<file path="src/rtl/conv_enc_scheduler.sv">
// rtl/conv_enc_scheduler.sv - round-robin owner scheduler and FIFO drain sequencer for a shared convolutional encoder
// Optional encode watchdog: define CONV_SCHED_WATCHDOG_EN.

module conv_enc_scheduler (
    input  logic       clk,
    input  logic       reset,
    input  logic [1:0] req_i,
    input  logic [1:0] len_sel_i,
    input  logic [7:0] tail0_i,
    input  logic [7:0] tail1_i,
    output logic [1:0] grant_o,
    output logic       enc_data_valid_o,
    output logic       enc_code_block_length_o,
    output logic [7:0] enc_tail_byte_o,
    input  logic       enc_computation_done_i,
    output logic       enc_rdreq_o,
    input  logic       out_ready_i,
    output logic       out_valid_o,
    output logic       out_last_o,
    output logic       out_owner_o,
    output logic       busy_o,
    output logic       err_o
);

    typedef enum logic [2:0] {
        S_IDLE    = 3'd0,
        S_LAUNCH  = 3'd1,
        S_ENCODE  = 3'd2,
        S_DRAIN   = 3'd3,
        S_RELEASE = 3'd4
    } state_t;

    localparam logic [9:0] LEN_SHORT = 10'd132;
    localparam logic [9:0] LEN_LONG  = 10'd768;

    state_t     state_q;
    logic [1:0] grant_q;
    logic       owner_q;
    logic       len_q;
    logic [7:0] tail_q;
    logic       prio_q;
    logic [9:0] count_q;
    logic       done_prev_q;
    logic       dv_q;
    logic       valid_q;
    logic       last_q;
    logic       out_owner_q;

    logic       rdreq_d;
    logic       done_edge_d;
    logic       winner_d;

`ifdef CONV_SCHED_WATCHDOG_EN
    localparam logic [13:0] WD_LIMIT = 14'd11999;
    logic [13:0] wd_q;
    logic        err_q;
    assign err_o = err_q;
`else
    assign err_o = 1'b0;
`endif

    // Reset gates the strobe in its own cycle so an abort issues no further FIFO reads.
    always_comb begin
        rdreq_d     = (state_q == S_DRAIN) && out_ready_i && (count_q != 10'd0) && !reset;
        done_edge_d = enc_computation_done_i && !done_prev_q;
        winner_d    = (req_i == 2'b11) ? prio_q : req_i[1];
    end

    always_ff @(posedge clk) begin
        if (reset) begin
            state_q     <= S_IDLE;
            grant_q     <= 2'b00;
            owner_q     <= 1'b0;
            len_q       <= 1'b0;
            tail_q      <= 8'h00;
            prio_q      <= 1'b0;
            count_q     <= 10'd0;
            done_prev_q <= 1'b0;
            dv_q        <= 1'b0;
            valid_q     <= 1'b0;
            last_q      <= 1'b0;
            out_owner_q <= 1'b0;
`ifdef CONV_SCHED_WATCHDOG_EN
            wd_q        <= 14'd0;
            err_q       <= 1'b0;
`endif
        end else begin
            done_prev_q <= enc_computation_done_i;
            dv_q        <= 1'b0;
            valid_q     <= rdreq_d;
            last_q      <= rdreq_d && (count_q == 10'd1);
            if (rdreq_d) begin
                count_q     <= count_q - 10'd1;
                out_owner_q <= owner_q;
            end
            case (state_q)
                S_IDLE: begin
                    if (req_i != 2'b00) begin
                        owner_q <= winner_d;
                        grant_q <= winner_d ? 2'b10 : 2'b01;
                        len_q   <= len_sel_i[winner_d];
                        tail_q  <= winner_d ? tail1_i : tail0_i;
                        dv_q    <= 1'b1;
                        state_q <= S_LAUNCH;
                    end
                end
                S_LAUNCH: begin
`ifdef CONV_SCHED_WATCHDOG_EN
                    wd_q    <= 14'd0;
`endif
                    state_q <= S_ENCODE;
                end
                S_ENCODE: begin
                    if (done_edge_d) begin
                        count_q <= len_q ? LEN_LONG : LEN_SHORT;
                        state_q <= S_DRAIN;
                    end
`ifdef CONV_SCHED_WATCHDOG_EN
                    else if (wd_q == WD_LIMIT) begin
                        err_q   <= 1'b1;
                        grant_q <= 2'b00;
                        state_q <= S_RELEASE;
                    end else begin
                        wd_q <= wd_q + 14'd1;
                    end
`endif
                end
                S_DRAIN: begin
                    if (valid_q && last_q) begin
                        grant_q <= 2'b00;
                        state_q <= S_RELEASE;
                    end
                end
                S_RELEASE: begin
                    // The requester just served loses the next tie.
                    prio_q  <= ~owner_q;
                    state_q <= S_IDLE;
                end
                default: state_q <= S_IDLE;
            endcase
        end
    end

    assign grant_o                 = grant_q;
    assign enc_data_valid_o        = dv_q;
    assign enc_code_block_length_o = len_q;
    assign enc_tail_byte_o         = tail_q;
    assign enc_rdreq_o             = rdreq_d;
    assign out_valid_o             = valid_q;
    assign out_last_o              = last_q;
    assign out_owner_o             = out_owner_q;
    assign busy_o                  = (state_q != S_IDLE);

endmodule
</file>
<file path="config.mk">
export PLATFORM = asap7
export DESIGN_NAME = conv_enc_scheduler
export DESIGN_NICKNAME = d
export VERILOG_FILES = /design/src/rtl/conv_enc_scheduler.sv
export SDC_FILE = /design/constraint.sdc
export NUM_CORES = 1
export LEC_CHECK = 0
export ABC_AREA = 1
export BUFFER_PORTS_ARGS = -buffer_cell BUFx4_ASAP7_75t_R
export CAP_MARGIN = 30
export CORE_MARGIN = 2
export CORE_UTILIZATION = 37
export CORNER = TC
export CTS_CLUSTER_SIZE = 30
export DETAILED_ROUTE_END_ITERATION = 6
export SYNTH_ARGS = -nofsm -noshare
export SYNTH_HDL_FRONTEND = slang
export SYNTH_SLANG_ARGS = --single-unit
</file>
<file path="constraint.sdc">
# times in ps, capacitances in fF
create_clock -name clk -period 300 [get_ports clk]
set_input_delay 45 -clock clk [delete_from_list [all_inputs] [get_ports clk]]
set_output_delay 45 -clock clk [all_outputs]
set_load 3 [all_outputs]
</file>
==> results.cfg <==
[grt]
wire_length_of_the_first_global_routing_pass_um = 853
top_usage_layer_grt = M2
number_of_global_route_vias_before_repair = 1798
m2_global_route_usage_pct = 8.81
use_m3_pct = 8.39
globalRoute.totalOverflow = 0
grt_start_max_net_pins = 20
global_route.usage.total_pct = 4.44
global_route.usage.m4_pct = 2.12

[worst_setup_path]
biggest_fanout_along_the_worst_timing_path = 5
worst_r2r_path_depth = 7
worstSetupPathType = register to primary output
worstReg2RegEnd = owner_q
crit_path_max_cell_delay_ps = 67
cp.arrival_ps = 240
critical_path.cell_chain = NAND2x1, NOR2x1, NAND2x2, OAI21x1, INVx4, BUFx4
cp-end-kind = primary output
crit_path_start_kind = register
crit-reg2reg-launch = state_q[2]
worstPathBufferInverterCount = 2
timing.critical_path.max_delay_family = flip-flops
critical_path_required_ps = 255
worstSetupPathDepth = 6
timing.critical_path.to = enc_rdreq_o
worst_path_max_delay_cell = DFFHQNx1
register_to_register_path_setup_slack_ps = 42
critPathLaunch = count_q[7]

[final_layout]
area.growth.synth_to_final_pct = 30.3
final_cell_mix = BUFx4 (40), INVx1 (34), DFFHQNx1 (31)
layout_commonest_cell = BUFx4
final-seq-area_um2 = 9.04
filler_cell_count_in_the_final_layout = 379
fin_nets = 288
multi_input_area_um2 = 13.6
drive_gt1_share_pct = 43.0
antenna_diode_instance_count = 0

[worst_hold_path]
min-delay-path-class = input pin to register

[yosys]
instance_count_of_the_mapped_netlist = 206
synth_fp_nets = 230
ys.flop_type = DFFHQNx1
synthesis.yosys.warnings = 1
synthesis.area_per_instance_um2 = 0.124
netlist_area_um2 = 25.4
ys_seq_area_share_pct = 35.5
synthArstFlopShare_pct = 0
synth_cell_types = 33
synth.ff_latch_count = 31

[power]
max-vdd-ir-drop_mv = 2.37
power_switching_share_pct = 32.5
intPower_mw = 0.290
cellLeakagePower_nw = 33.5
power_per_cell_area_mw_per_mm2 = 13000
power.sequential.fraction_pct = 35.9
relative_contribution_of_the_clock_network_to_total_power_pct = 25.9
p_comb_share_pct = 38.3
p_switching_mw = 0.140

[sta]
post-route-min-period_ps = 285
setup_violations = 0
transition_at_the_pin_with_the_smallest_max_transition_slack_ps = 86.5
final-hold-violation-count = 0
timing.hold.ws_ps = 19.5
slew_violations = 0
setup_ws_ps = 15.0
setup-tns-final_ps = 0
unrepaired_setup_endpoints_after_global_routing = no
final.setup_skew_ps = 4.58
slew_headroom_pct = 73.0
min_period_over_period_pct = 95.0
fmax_mhz = 3510

[floorplanning]
horiz_die_dim_um = 12.3
floorplan.initialDensity_pct = 38.3
dieArea_um2 = 151
top_level_ports = 42
die_h_um = 12.3
area_inside_the_core_boundary_um2 = 66.5
rows = 30

[drt]
drtPass1Iterations = 4
route.detailed.wl_per_inst_um = 1.63
drt-vias-per-instance = 5.62
drt_first_iter_violations = 47
totalWireLength_um = 530
routed_antenna_nets = 0
dr_vias = 1825
drc_errors = 0

[clock_network]
count_of_h_tree_levels_built_during_cts = 2
ctsRootBufferMaster = BUFx2
tritoncts_clock_tree = built
hold_buffers = 0
clk_pin_slew_ps = 32
numClockSinks = 31
worstSkewPairLatency_ps = 51
cts_buffer_depth = 2
cts_made_buffers = 5

[job]
drv.max_cap_violation_count = 0

[placed_design]
io_buffers = 40
dp.final_hpwl_um = 400
place_worst_setup_slack_ps = 33.3
routabilityCongestion = 0.533

[run_status]
run_status = completed
[area by class of cell]
class / instances / area share, %
clock buffer: 8 / 3.26
timing repair buffer: 57 / 16.8
inverter: 40 / 6.07
sequential: 31 / 27.3
tap: 60 / 5.28
tie: 1 / 0.132
multi-input combinational: 128 / 41.2
[per-stage QoR]
step / instance area (um^2) / std cells / utilization (%) / total power [mW]
finish: 33.1 / 325 / 49.8 / 0.430
global route: 33.1 / 325 / 49.8 / 0.445
CTS: 32.6 / 319 / 49.1 / 0.431
detailed placement: 30.7 / 302 / 46.3 / 0.317
global placement: 30.7 / 302 / 46.3 / 0.317
floorplan: 25.4 / 206 / - / 0.279
[worst min-delay path by stage]
stage | start | endpoint | slack [ps] | depth (start not counted)
floorplan | enc_computation_done_i | done_prev_q | 52 | 1
global placement | grant_o[1] | grant_o[1] | 68 | 2
detailed placement | grant_o[0] | grant_o[0] | 69 | 2
CTS | tail1_i[0] | enc_tail_byte_o[0] | 17 | 3
global route | tail1_i[0] | enc_tail_byte_o[0] | 15 | 3
finish | tail1_i[0] | enc_tail_byte_o[0] | 20 | 3
[cells in the mapped netlist, drive strengths merged (3+ instances only)]
cell type	n	share of area (%)
INV	40	7.9
BUF	6	2.8
OAI21	6	2.8
NAND2	23	9.1
AND3	19	7.0
AOI21	10	4.6
OR2	4	1.4
XOR2	3	1.9
NOR2	15	6.3
OA21	15	6.0
AND2	7	2.6
AO21	12	4.1
DFFHQN	31	36
[cell families (layout without fill, tap and decap cells)]
logic type / Yosys count / after routing / share of synthesized area, %
AO/OA/AOI/OAI: 48 / 48 / 20.7
flip-flops: 31 / 31 / 35.5
buffers and inverters: 46 / 105 / 10.7
AND/OR/NAND/NOR: 76 / 76 / 30.4
other: 1 / 1 / 0.172
XOR/XNOR: 4 / 4 / 2.58
[what timing repair did]
action,CTS,global route
gates resized for setup,0,0
gates cloned,0,0
setup buffers,9,6
endpoints found under the setup margin,1,1
pin swaps,3,1
[power groups by stage]
stage | logic [mW] | registers (mW) | clock network, mW
final | 0.165 | 0.154 | 0.111
after global routing | 0.173 | 0.155 | 0.117
after CTS | 0.164 | 0.154 | 0.113
after detailed placement | 0.155 | 0.162 | 0
after global placement | 0.155 | 0.162 | 0
after floorplan | 0.118 | 0.161 | 0
[routing by layer]
metal	share of wire (%)	vias up	routed length, um
M5	7.7	0	41
M7	0	-	0
M4	6.8	37	36
M2	39	948	205
M1	-	766	-
M6	0	0	0
M3	47	74	247
[tightest hold or removal path, stage by stage]
cell and delay (ps):
BUFx4 22, OAI21x1 13, AOI21x1 8
[sequential cells by signal, indices dropped and copies added (netlist names)]
name / count
out_owner_o: 1
enc_data_valid_o: 1
enc_tail_byte_o: 8
owner_q: 1
state_q: 3
prio_q: 1
count_q: 10
enc_code_block_length_o: 1
out_last_o: 1
grant_o: 2
out_valid_o: 1
done_prev_q: 1
Note: power is estimated with default switching activity, not from simulation.
